$ cat src/rtl/i2s_dac_transmitter.sv
// i2s_dac_transmitter: serialises one mono mixer sample per frame into an
// I2S stream (same sample in left and right slots). BCLK, LRCLK and data are
// all generated from the system clock and registered.
// Optional build macro I2S_LEFT_JUSTIFIED_EN selects left-justified framing
// (lrclk=1 marks left, no one-bit data delay, idle lrclk=0).
//
// state | meaning
// IDLE  | outputs parked, waiting for enable
// RUN   | streaming frames, latching a new sample at every frame start
// DRAIN | enable dropped; finish the frame in flight, then park
module i2s_dac_transmitter #(
    parameter int AUDIO_BIT_WIDTH = 24,
    parameter int SLOT_WIDTH      = 32,
    parameter int BCLK_DIV        = 4
) (
    input  logic                       clock,
    input  logic                       reset,
    input  logic                       enable,
    input  logic [AUDIO_BIT_WIDTH-1:0] audio_in,
    output logic                       sample_tick,
    output logic                       busy,
    output logic                       bclk,
    output logic                       lrclk,
    output logic                       dacdat
);

    localparam int FRAME_BITS = 2 * SLOT_WIDTH;
    localparam int BW         = $clog2(FRAME_BITS);
    localparam int DW         = (BCLK_DIV > 1) ? $clog2(BCLK_DIV) : 1;

    localparam logic [BW-1:0] BIT_LAST = BW'(FRAME_BITS - 1);
    localparam logic [BW-1:0] BIT_SLOT = BW'(SLOT_WIDTH);
    localparam logic [DW-1:0] DIV_LAST = DW'(BCLK_DIV - 1);

`ifdef I2S_LEFT_JUSTIFIED_EN
    localparam logic LR_IDLE = 1'b0;
`else
    localparam logic LR_IDLE = 1'b1;
`endif

    typedef enum logic [1:0] {
        ST_IDLE,
        ST_RUN,
        ST_DRAIN
    } state_t;

    state_t                     state_q, state_d;
    logic [DW-1:0]              div_q, div_d;
    logic [BW-1:0]              bit_q, bit_d;
    logic                       bclk_q, bclk_d;
    logic                       lrclk_q, lrclk_d;
    logic                       dacdat_q, dacdat_d;
    logic                       tick_q, tick_d;
    logic [AUDIO_BIT_WIDTH-1:0] sample_q, sample_d;
    logic                       primed_q, primed_d;   // a frame has already been sent since IDLE

    logic [BW-1:0]              bit_inc;
    logic [AUDIO_BIT_WIDTH-1:0] audio_conv;

    assign bit_inc    = bit_q + BW'(1);
    // Offset-binary to two's complement: flip the MSB.
    assign audio_conv = {~audio_in[AUDIO_BIT_WIDTH-1], audio_in[AUDIO_BIT_WIDTH-2:0]};

    // Frame word bit at position pos; both slots carry the same sample,
    // left-aligned in the slot with zero padding below the LSB.
    function automatic logic slot_bit(input logic [AUDIO_BIT_WIDTH-1:0] s,
                                      input logic [BW-1:0] pos);
        logic [BW-1:0]              off;
        logic [AUDIO_BIT_WIDTH-1:0] sh;
        off = (pos >= BIT_SLOT) ? pos - BIT_SLOT : pos;
        sh  = s << off;
        return sh[AUDIO_BIT_WIDTH-1];
    endfunction

    // State and datapath registers.
    always_ff @(posedge clock or posedge reset) begin
        if (reset) begin
            state_q  <= ST_IDLE;
            div_q    <= '0;
            bit_q    <= BIT_LAST;
            bclk_q   <= 1'b0;
            lrclk_q  <= LR_IDLE;
            dacdat_q <= 1'b0;
            tick_q   <= 1'b0;
            sample_q <= '0;
            primed_q <= 1'b0;
        end else begin
            state_q  <= state_d;
            div_q    <= div_d;
            bit_q    <= bit_d;
            bclk_q   <= bclk_d;
            lrclk_q  <= lrclk_d;
            dacdat_q <= dacdat_d;
            tick_q   <= tick_d;
            sample_q <= sample_d;
            primed_q <= primed_d;
        end
    end

    // Next-state: BCLK divider, bit counter and serial outputs, all advanced on falling events.
    always_comb begin
        state_d  = state_q;
        div_d    = div_q;
        bit_d    = bit_q;
        bclk_d   = bclk_q;
        lrclk_d  = lrclk_q;
        dacdat_d = dacdat_q;
        tick_d   = 1'b0;
        sample_d = sample_q;
        primed_d = primed_q;

        case (state_q)
            ST_IDLE: begin
                div_d    = '0;
                bit_d    = BIT_LAST;
                bclk_d   = 1'b0;
                lrclk_d  = LR_IDLE;
                dacdat_d = 1'b0;
                primed_d = 1'b0;
                if (enable) state_d = ST_RUN;
            end
            default: begin
                if (state_q == ST_RUN) begin
                    if (!enable) state_d = ST_DRAIN;
                end else begin
                    state_d = enable ? ST_RUN : ST_DRAIN;
                end

                if (div_q == DIV_LAST) begin
                    div_d  = '0;
                    bclk_d = ~bclk_q;
                    if (bclk_q) begin
                        if (bit_q == BIT_LAST) begin
                            // Frame boundary wins over a late enable in DRAIN; IDLE
                            // picks enable up again on the following cycle.
                            if (state_q == ST_DRAIN) begin
                                state_d  = ST_IDLE;
                                bit_d    = BIT_LAST;
                                lrclk_d  = LR_IDLE;
                                dacdat_d = 1'b0;
                                primed_d = 1'b0;
                            end else begin
                                bit_d    = '0;
                                lrclk_d  = ~LR_IDLE;
                                sample_d = audio_conv;
                                primed_d = 1'b1;
                                tick_d   = 1'b1;
`ifdef I2S_LEFT_JUSTIFIED_EN
                                dacdat_d = slot_bit(audio_conv, '0);
`else
                                dacdat_d = primed_q & slot_bit(sample_q, BIT_LAST);
`endif
                            end
                        end else begin
                            bit_d = bit_inc;
                            if (bit_inc == BIT_SLOT) lrclk_d = LR_IDLE;
`ifdef I2S_LEFT_JUSTIFIED_EN
                            dacdat_d = slot_bit(sample_q, bit_inc);
`else
                            dacdat_d = slot_bit(sample_q, bit_q);
`endif
                        end
                    end
                end else begin
                    div_d = div_q + DW'(1);
                end
            end
        endcase
    end

    assign sample_tick = tick_q;
    assign busy        = (state_q != ST_IDLE);
    assign bclk        = bclk_q;
    assign lrclk       = lrclk_q;
    assign dacdat      = dacdat_q;

endmodule
$ cat config.mk
export PLATFORM = ihp-sg13g2
export DESIGN_NAME = i2s_dac_transmitter
export DESIGN_NICKNAME = d
export VERILOG_FILES = /design/src/rtl/i2s_dac_transmitter.sv
export SDC_FILE = /design/constraint.sdc
export NUM_CORES = 1
export LEC_CHECK = 0
export BUFFER_PORTS_ARGS = -buffer_cell sg13g2_buf_4
export CORE_ASPECT_RATIO = 0.7
export CORE_MARGIN = 24
export CORE_UTILIZATION = 49
export DETAILED_ROUTE_END_ITERATION = 16
export PLACE_DENSITY = 0.72
export SYNTH_ARGS = -nofsm -noshare
export SYNTH_HDL_FRONTEND = slang
export SYNTH_SLANG_ARGS = --single-unit
export TNS_END_PERCENT = 1
$ cat constraint.sdc
create_clock -name clock -period 2.9 [get_ports clock]
set_input_delay 0.725 -clock clock [delete_from_list [all_inputs] [get_ports clock]]
set_output_delay 0.725 -clock clock [all_outputs]
set_load 0.02 [all_outputs]
# Yosys cells after proc, flatten, opt, wreduce, memory -nomap -nowiden
# Index checks and enable logic that the tools add are counted.
[totals]
memories = 0
latch_bits = 0
out_inout_bits = 5
romBits = 0
ramBits = 0
regBits = 38
input_bits = 27
word_cells = 65
[op_classes]
shifts = 1
eq_ne = 6
muxes = 34
reduce_logical = 8
multipliers = 0
div_mod_pow = 0
n_addsub = 3
n_lt_le_gt_ge = 1
n_bitwise = 4
[ops]
columns = ["operator", "n"]
rows = [
  ["2-to-1 mux 6 bit", 6],
  ["<< shifter 24 x 6 -> 24 bit", 1],
  ["2-to-1 mux 2 bit", 11],
  ["2-to-1 mux 1 bit", 17],
  ["== test 6 bit (second input constant)", 2],
  ["adder 6 x 1 -> 6 bit (second input constant)", 1],
  ["greater-or-equal comparator 6 bit (second input constant)", 1],
  ["nonzero test 2 bit", 3],
  ["subtractor 6 bit (second input constant)", 1],
  ["AND reduction 5 bit", 1],
  ["== test 2 bit (second input constant)", 2],
  ["inverter 1 bit", 4],
  ["AND reduction 3 bit", 1],
  ["nonzero test 3 bit", 1],
  ["adder 2 x 1 -> 2 bit (second input constant)", 1],
  ["== test 2 x 1 -> 1 bit (second input constant)", 1],
  ["logical NOT 2 bit", 1],
  ["inequality test 2 bit (second input constant)", 1],
  ["AND reduction 2 bit", 1],
]

# Logic depth before layout (Yosys ltp)
# Gate-level depths: netlist of run 1.
[depth]
ltp_word = 7
depth_mapped = 8
mapped_depth_nobuf = 5

# Least setup slack after synthesis of run 1
# Ideal clock, no wire load.
[synth_path]
path_kind = "register to output"
start = "register state_q[0]"
end = "output port busy"
n_path_buf = 1
stages_incl_launch_ff = 4
arrival_ns = 0.523
setup_slack_ns = 1.652
required_time_ns = 2.175
path_cell_list = "dfrbpq_1 > nor2_1 > buf_1 > inv_1"
[synth_via]
elab_chain_cells = 1
[synth_lines]
columns = ["item", "line_no", "source"]
rows = [
  ["start, declared", "47", "state_t state_q, state_d;"],
  ["start signal, assigned", "88", "state_q <= state_d;"],
  ["nonzero test 2 bit", "172", "assign busy = (state_q != ST_IDLE);"],
  ["end, declared", "21", "output logic busy,"],
]
# Every way passes these cells.

# Worst setup path in the final report of run 1
[layout_path]
start = "register div_q[0]"
end = "register sample_q[11]"
[layout_via]
elab_chain_cells = 2
[layout_lines]
columns = ["item", "line_no", "source"]
rows = [
  ["start, declared", "48", "logic [DW-1:0] div_q, div_d;"],
  ["start signal, assigned", "89", "div_q <= div_d;"],
  ["== test 2 bit", "129", "if (div_q == DIV_LAST) begin"],
  ["AND reduction 5 bit (no source line)", "--", ""],
  ["end signal, assigned", "95", "sample_q <= sample_d;"],
  ["end, declared", "54", "logic [AUDIO_BIT_WIDTH-1:0] sample_q, sample_d;"],
]
# Every way passes these cells.
# A chain may end at the register's enable or synchronous reset.

==> results.cfg, run 1 <==
[outcome]
status = completed

[sta]
finClkSkew_ns = 0.00479
setup_violations = 0
whs_ns = 0.285
fanout_violations = 0
tightest_slew_ns = 0.371
fin_tns_setup_ns = 0
min_period_ns = 1.69
drv_slew = 0
max_freq_mhz = 593
hold_viol = 0
relSlewSlack = 0.852
fin_crit_sh = 0.582
grt_setup_unrepaired = false
setup_ws_ns = 1.21

[setup_path]
crit_fanout = 8
worstPathArrival_ns = 1.79
path_buf_inv = 2
path_common_cell = buf_1
critPathKind = flip-flop to flip-flop
cp.required_ns = 3.01
cp-start-kind = flip-flop
critPathMaxStageDelay_ns = 0.27
critical-path-top-delay-family = simple AND/OR/NAND/NOR gates
crit_path_cell_trace = nand3_1 > nor4_2 > nand2_2 > buf_1 > buf_1 > mux2_1
cp_slowest_cell = nand3_1
critPathCaptureType = flip-flop

[route]
drt_pass1_iterations = 4
wirelength_mm = 5.44
viasPerCell = 6.19
drc = 0
drtAntennaViolNets = 0
vias = 1232
avgRoutedWirePerCell_um = 27.4
drt_iter0_markers = 82

[min_path]
min_path_type = flip-flop to flip-flop

[placement]
placed_area_um2 = 3710
dpl_worst_slack_ns = 1.21
hpwl_mm = 4.39
routabilityCongestion = 0.499
port_buffers = 31

[yosys]
dominantRegCellSynth = dfrbpq_1
synth_top_area_cell = dfrbpq_1
synth.most_common_cell = dfrbpq_1
avgSynthCellArea_um2 = 21.8
yosys-top-cells-area = dfrbpq_1, mux2_1, mux2_2
synth_cell_types = 29
netlist_instances = 153
yosysSeqAreaShare = 0.559
synth_nets = 180
synth_common_cells = dfrbpq_1, mux2_1, nor2_1
yosys_warnings = 1
synth_top_area_share = 0.559
synth_seq_cells = 38
syn-cell-area_um2 = 3330

[die]
taps = 0
die_w_um = 147
start_util = 0.527
rows = 17
die_area_um2 = 17100
io_pins = 32
fp.dieH_um = 117
core_um2 = 6320

[global_routing]
grt_pass1_vias = 1391
antenna_found_initial = 0
grt_overflow = 0
grt_pass1_wl_mm = 8.99
grt.total_usage = 0.0475
grt_max_degree = 9

[clocking]
postCtsHoldBufs = 0
cts-root-buf = buf_4
clk_path_buf_depth = 2
post_cts_resized = 0
cts_setup_buffers = 0
insertion_delay_ns = 0.22
clkTransAtPathRegs_ns = 0.04
cts_tree = done
htreeDepth = 3
clkSinkCount = 38
cts_buffers = 9

[cells_and_area]
area_growth_syn_to_layout_pct = 15.6
nets = 226
finalInstanceArea_um2 = 3850
layout-drive-gt1-share = 0.256
antennaDiodeCount = 0

[power_and_ir_drop]
leakage_nw = 179
power_density_nw_per_um2 = 400
ir_worst_vdd_uv = 6580

[job]
drv_cap = 0
-- placed cells by master, fill, tap and decap left out, drive strengths merged --
master	n
buf	53
dfrbpq	38
mux2	33
nor2	13
a21oi	7
inv	7
nor2b	7
nor4	7
nand2	7
nor3	6
o21ai	5
or2	4
nand2b	3
nand3	2
or3	1
or4	1
xnor2	1
mux4	1
a21o	1
xor2	1
and2	1
-- per-stage QoR --
stage          total power [W]  utilization  instances
6_report               0.00154        0.609        199
5_1_grt                0.00162        0.609        199
4_1_cts                0.00156        0.609        199
3_5_place_dp           0.00133        0.587        188
3_3_place_gp           0.00132        0.587        188
2_1_floorplan          0.00124            -        153
-- logic make-up after synthesis --
logic type	count (synthesis)	share of synthesized area
simple gates	52	0.143
flops	38	0.559
mux	34	0.195
buf+inv	14	0.0583
compound gates	13	0.0365
xor+xnor	2	0.00872
-- worst min-delay path: cells and delay by family (launching register included) --
| kind | cells | cell delay (ns) |
|---|---|---|
| flops | 1 | 0.18 |
| compound gates | 1 | 0.04 |
| simple gates | 1 | 0.04 |
-- registers in the layout, summed over array words and instances (netlist names) --
name / flops
div_q: 2
state_q: 2
sample_q: 24
bclk: 1
dacdat: 1
sample_tick: 1
bit_q: 6
lrclk: 1
-- path summary, 6_finish.rpt --
| kind | start | to | slack, ns | cells after the start |
|---|---|---|---|---|
| setup / recovery | div_q[0] | sample_q[11] | 1.21 | 6 |
| min in group asynchronous | reset | sample_q[22] | 0.80 | 2 |
| hold reg to reg | sample_q[23] | sample_q[23] | 0.28 | 2 |
| setup reg to reg | div_q[0] | sample_q[11] | 1.21 | 6 |
| hold / removal | sample_q[23] | sample_q[23] | 0.28 | 2 |
| max in group asynchronous | reset | sample_q[4] | 1.45 | 5 |
-- power by group --
group / internal [W] / switching [W]
sequential: 0.000966 / 0.0000721
combinational: 0.000184 / 0.0000920
clock: 0.000115 / 0.000112
-- final cells by class --
type	count	area [um^2]
Sequential cell	38	1860
Timing Repair Buffer	44	546
Clock inverter	2	10.9
Clock buffer	9	131
Inverter	5	27.2
Multi-Input combinational cell	101	1270
Fill cell	322	2470
-- routing by layer --
layer	share of wire	wire [um]	global-route usage
Metal2	0.52	2850	0.114
Metal5	0	0	0
Metal3	0.47	2560	0.0792
Metal4	0.0064	35	0
Power figures use the tool's default switching activity.
==> inputs of run 2 (changes only) <==
==> constraint.sdc (replaced) <==
create_clock -name clock -period 1.7 [get_ports clock]
set_input_delay 0.425 -clock clock [delete_from_list [all_inputs] [get_ports clock]]
set_output_delay 0.425 -clock clock [all_outputs]
set_load 0.02 [all_outputs]
==> results.cfg, run 2 (synthesis results as in run 1) <==
[placement]
hpwl_mm = 4.29
routabilityCongestion = 0.500
placed_area_um2 = 3720
port_buffers = 31

[cells_and_area]
layout.cells.most_common_list = buf_4, dfrbpq_1, mux2_1
nets = 227
top_register = sample_q
area_growth_syn_to_layout_pct = 15.9
layout-drive-gt1-share = 0.260
multi_input_area_um2 = 1270
reg_top3 = sample_q (24), bit_q (6)
finalInstanceArea_um2 = 3860
antennaDiodeCount = 0
final_common_cell = buf_4
num-fill-cells = 316
seq_area_um2 = 1860
largest_reg_flops = 24

[route]
drtAntennaViolNets = 0
routed-wl-metal3_mm = 2.48
wl_metal4_um = 72
wirelength_mm = 5.39
drt_iter0_markers = 47
drc = 0
viasPerCell = 6.17
avgRoutedWirePerCell_um = 27.0
vias = 1234
wl_metal2_mm = 2.84
drt_pass1_iterations = 4

[sta]
relSlewSlack = 0.858
grt_setup_unrepaired = false
drv_slew = 0
fanout_violations = 0
setup_violations = 0
fin_crit_sh = 0.820
finClkSkew_ns = 0.00601
fin_tns_setup_ns = 0
min_period_ns = 1.39
max_freq_mhz = 718
hold_viol = 0
tightest_slew_ns = 0.356

[setup_path]
critPathCaptureType = flip-flop
worstPathArrival_ns = 1.50
critPathKind = flip-flop to flip-flop
cp.required_ns = 1.81
crit_start = div_q[1]
cp-start-kind = flip-flop
rr_endpoint = sample_q[21]
r2r-start = div_q[1]
ff2ff_path_depth = 5
crit_fanout = 8
r2r_setup_slack_ns = 0.31

[die]
die_w_um = 147
start_util = 0.527
fp.dieH_um = 117
taps = 0
die_area_um2 = 17100
core_um2 = 6320
rows = 17
io_pins = 32

[min_path]
worstHoldStart = div_q[0]
hold_path_depth = 1
hold_end = div_q[0]
min_path_type = flip-flop to flip-flop

[clocking]
insertion_delay_ns = 0.23
htreeDepth = 3
clkTransAtPathRegs_ns = 0.04
cts_buffers = 9
clkSinkCount = 38
cts-root-buf = buf_4
post_cts_resized = 0
cts_tree = done
cts_setup_buffers = 0
clk_path_buf_depth = 2
postCtsHoldBufs = 0

[power_and_ir_drop]
pwr-share-comb = 0.178
power_density_nw_per_um2 = 681
swShare = 0.178
ir_worst_vdd_uv = 7760
pwr-share-clk = 0.149
leakage_nw = 180
switching_power_w = 0.000469
seqPwrFrac = 0.673
internal_power_w = 0.00216

[global_routing]
grt_max_degree = 9
grt_pass1_vias = 1344
antenna_found_initial = 0
grt_pass1_wl_mm = 8.77
grt.total_usage = 0.0468
grt_overflow = 0

[outcome]
status = completed

[job]
drv_cap = 0
## run 2: changes by cell type in the layout (fill, tap and decap cells not counted)
cell / change
buf_2: +1
## run 2: worst max path at each step
stage / end / slack [ns] / depth (start not counted)
after floorplan: bclk / 0.41 / 1
final: sample_q[21] / 0.31 / 5
after global placement: sample_q[12] / 0.38 / 5
after CTS: sample_q[0] / 0.30 / 5
after detailed placement: sample_q[10] / 0.32 / 5
after global routing: sample_q[15] / 0.18 / 5
## run 2: per-stage QoR
| step | instances | total power, W | utilization | setup slack, ns | hold slack (ns) |
|---|---|---|---|---|---|
| global route | 200 | 0.00275 | 0.610 | 0.183 | 0.304 |
| finish | 200 | 0.00263 | 0.610 | 0.306 | 0.304 |
| detailed placement | 189 | 0.00226 | 0.588 | 0.323 | 0.291 |
| floorplan | 153 | 0.00212 | - | 0.406 | 0.262 |
| CTS | 200 | 0.00265 | 0.610 | 0.303 | 0.305 |
| global placement | 189 | 0.00224 | 0.588 | 0.383 | 0.281 |
## run 2: layout make-up
type,instances,area share
multi-input cells,101,0.330
repair buffers,45,0.144
flip-flops and latches,38,0.482
clock inverters,2,0.00282
inverters,5,0.00705
clock buffers,9,0.0339
## run 2: worst max-delay path, cell delays in order, from the launching register on
cell and delay [ns]:
dfrbpq_1 0.21, nand3_1 0.26, nor4_2 0.25, nand2_2 0.17, buf_1 0.20, mux2_2 0.18
## run 2: routing by layer
metal / track usage / part of all wire
Metal5: 0 / 0
Metal4: 0 / 0.013
Metal3: 0.0748 / 0.46
Metal2: 0.117 / 0.53
## run 2: power by group through the flow
stage,Combinational (W),Clock [W],Sequential [W]
2_1_floorplan,0.000370,0,0.00175
3_3_place_gp,0.000457,0,0.00178
3_5_place_dp,0.000470,0,0.00179
4_1_cts,0.000472,0.000403,0.00178
5_1_grt,0.000510,0.000441,0.00180
6_report,0.000467,0.000391,0.00177
==> inputs of run 3 (changes only) <==
==> constraint.sdc (replaced) <==
create_clock -name clock -period 1.4 [get_ports clock]
set_input_delay 0.35 -clock clock [delete_from_list [all_inputs] [get_ports clock]]
set_output_delay 0.35 -clock clock [all_outputs]
set_load 0.02 [all_outputs]
==> results.cfg, run 3 (synthesis results as in run 1) <==
[sta]
finClkSkew_ns = 0.00687
fanout_violations = 0
hold_viol = 0
whs_ns = 0.256
setup_ws_ns = 0.144
relSlewSlack = 0.849
tightest_slew_ns = 0.378
fin_crit_sh = 0.897
fin_tns_setup_ns = 0
grt_setup_unrepaired = false
setup_violations = 0
max_freq_mhz = 796
min_period_ns = 1.26
drv_slew = 0

[cells_and_area]
nets = 230
top_register = sample_q
num-fill-cells = 313
area_growth_syn_to_layout_pct = 16.6
layout-drive-gt1-share = 0.261
layout.cells.most_common_list = buf_4, dfrbpq_1, mux2_1
utilization = 0.614
antennaDiodeCount = 0
fin_cells = 203
reg_top3 = sample_q (24), bit_q (6)
final_common_cell = buf_4
largest_reg_flops = 24

[die]
taps = 0
fp.dieH_um = 117
die_area_um2 = 17100
die_w_um = 147
start_util = 0.527
core_um2 = 6320
rows = 17
io_pins = 32

[min_path]
hold_end = state_q[1]
min_path_type = primary input to flip-flop
hold_path_depth = 2
worstHoldStart = enable

[placement]
routabilityCongestion = 0.502
dpl_worst_slack_ns = 0.116
port_buffers = 31
placed_cells = 192
hpwl_mm = 4.47

[setup_path]
ff2ff_path_depth = 5
r2r-start = bit_q[0]
r2r_setup_slack_ns = 0.14
cp.required_ns = 1.50
worstPathArrival_ns = 1.36
rr_endpoint = sample_q[21]
cp-start-kind = flip-flop
crit_fanout = 8
critPathKind = flip-flop to flip-flop
critPathCaptureType = flip-flop

[global_routing]
antenna_found_initial = 0
grt_overflow = 0
grt_pass1_vias = 1389
grt.total_usage = 0.0480
grt_pass1_wl_mm = 9.02
grt_max_degree = 9

[route]
drtAntennaViolNets = 0
viasPerCell = 6.14
wirelength_mm = 5.52
vias = 1247
avgRoutedWirePerCell_um = 27.2
drt_iter0_markers = 109
drc = 0
drt_pass1_iterations = 4

[clocking]
insertion_delay_ns = 0.22
cts_tree = done
clkSinkCount = 38
clkTransAtPathRegs_ns = 0.04
cts_buffers = 9
htreeDepth = 3
cts-root-buf = buf_4
clk_path_buf_depth = 2

[power_and_ir_drop]
seqPwrFrac = 0.669
power_density_nw_per_um2 = 825
switching_power_w = 0.000578
swShare = 0.180
internal_power_w = 0.00262
pwr-share-comb = 0.183
leakage_nw = 180
pwr-share-clk = 0.148
ir_worst_vdd_uv = 5550

[job]
drv_cap = 0

[outcome]
status = completed
-- run 3: repair_timing --
action | CTS | global route
hold buffers | 0 | 0
gates resized for setup | 0 | 1
endpoints found under the setup margin | 0 | 8
endpoints found under the hold margin | 0 | 0
setup buffers | 0 | 0
-- run 3: worst max-delay path by stage --
stage / start / end / slack (ns) / cells after the start
after floorplan: reset / bclk / 0.18 / 1
after global placement: bclk / sample_q[10] / 0.18 / 5
after detailed placement: bclk / sample_q[0] / 0.12 / 5
after CTS: bclk / sample_q[0] / 0.09 / 5
after global routing: div_q[0] / sample_q[20] / 0.008 / 5
final: bit_q[0] / sample_q[21] / 0.14 / 5
-- run 3: cell type report --
| type | instances | area [um^2] | share of cell area |
|---|---|---|---|
| multi-input combinational | 101 | 1270 | 0.328 |
| clock inverter | 2 | 10.9 | 0.00280 |
| clock buffer | 9 | 131 | 0.0336 |
| sequential | 38 | 1860 | 0.479 |
| inverter | 5 | 27.2 | 0.00701 |
| timing repair buffer | 48 | 579 | 0.149 |
-- run 3: through the flow --
step | total power [W] | area [um^2]
2_1_floorplan | 0.00257 | 3330
3_3_place_gp | 0.00272 | 3740
3_5_place_dp | 0.00275 | 3740
4_1_cts | 0.00323 | 3880
5_1_grt | 0.00336 | 3880
6_report | 0.00320 | 3880
-- run 3: layer usage --
| layer | track usage | vias up | routed length (um) |
|---|---|---|---|
| Metal2 | 0.117 | 546 | 2860 |
| Metal5 | 0 | - | 0 |
| Metal4 | 0.00238 | 0 | 163 |
| Metal1 | - | 668 | - |
| Metal3 | 0.0772 | 33 | 2490 |
-- run 3: power groups by stage --
stage          clock (W)  sequential, W  combinational [W]
2_1_floorplan          0        0.00212           0.000449
3_3_place_gp           0        0.00215           0.000567
3_5_place_dp           0        0.00217           0.000586
4_1_cts         0.000492        0.00215           0.000592
5_1_grt         0.000536        0.00218           0.000646
6_report        0.000474        0.00214           0.000585
-- run 3: worst max-delay path: stages (launching register included) --
cell and delay, ns:
dfrbpq_1 0.23, or3_1 0.19, nor4_2 0.16, nand2_2 0.17, buf_1 0.20, mux2_2 0.18
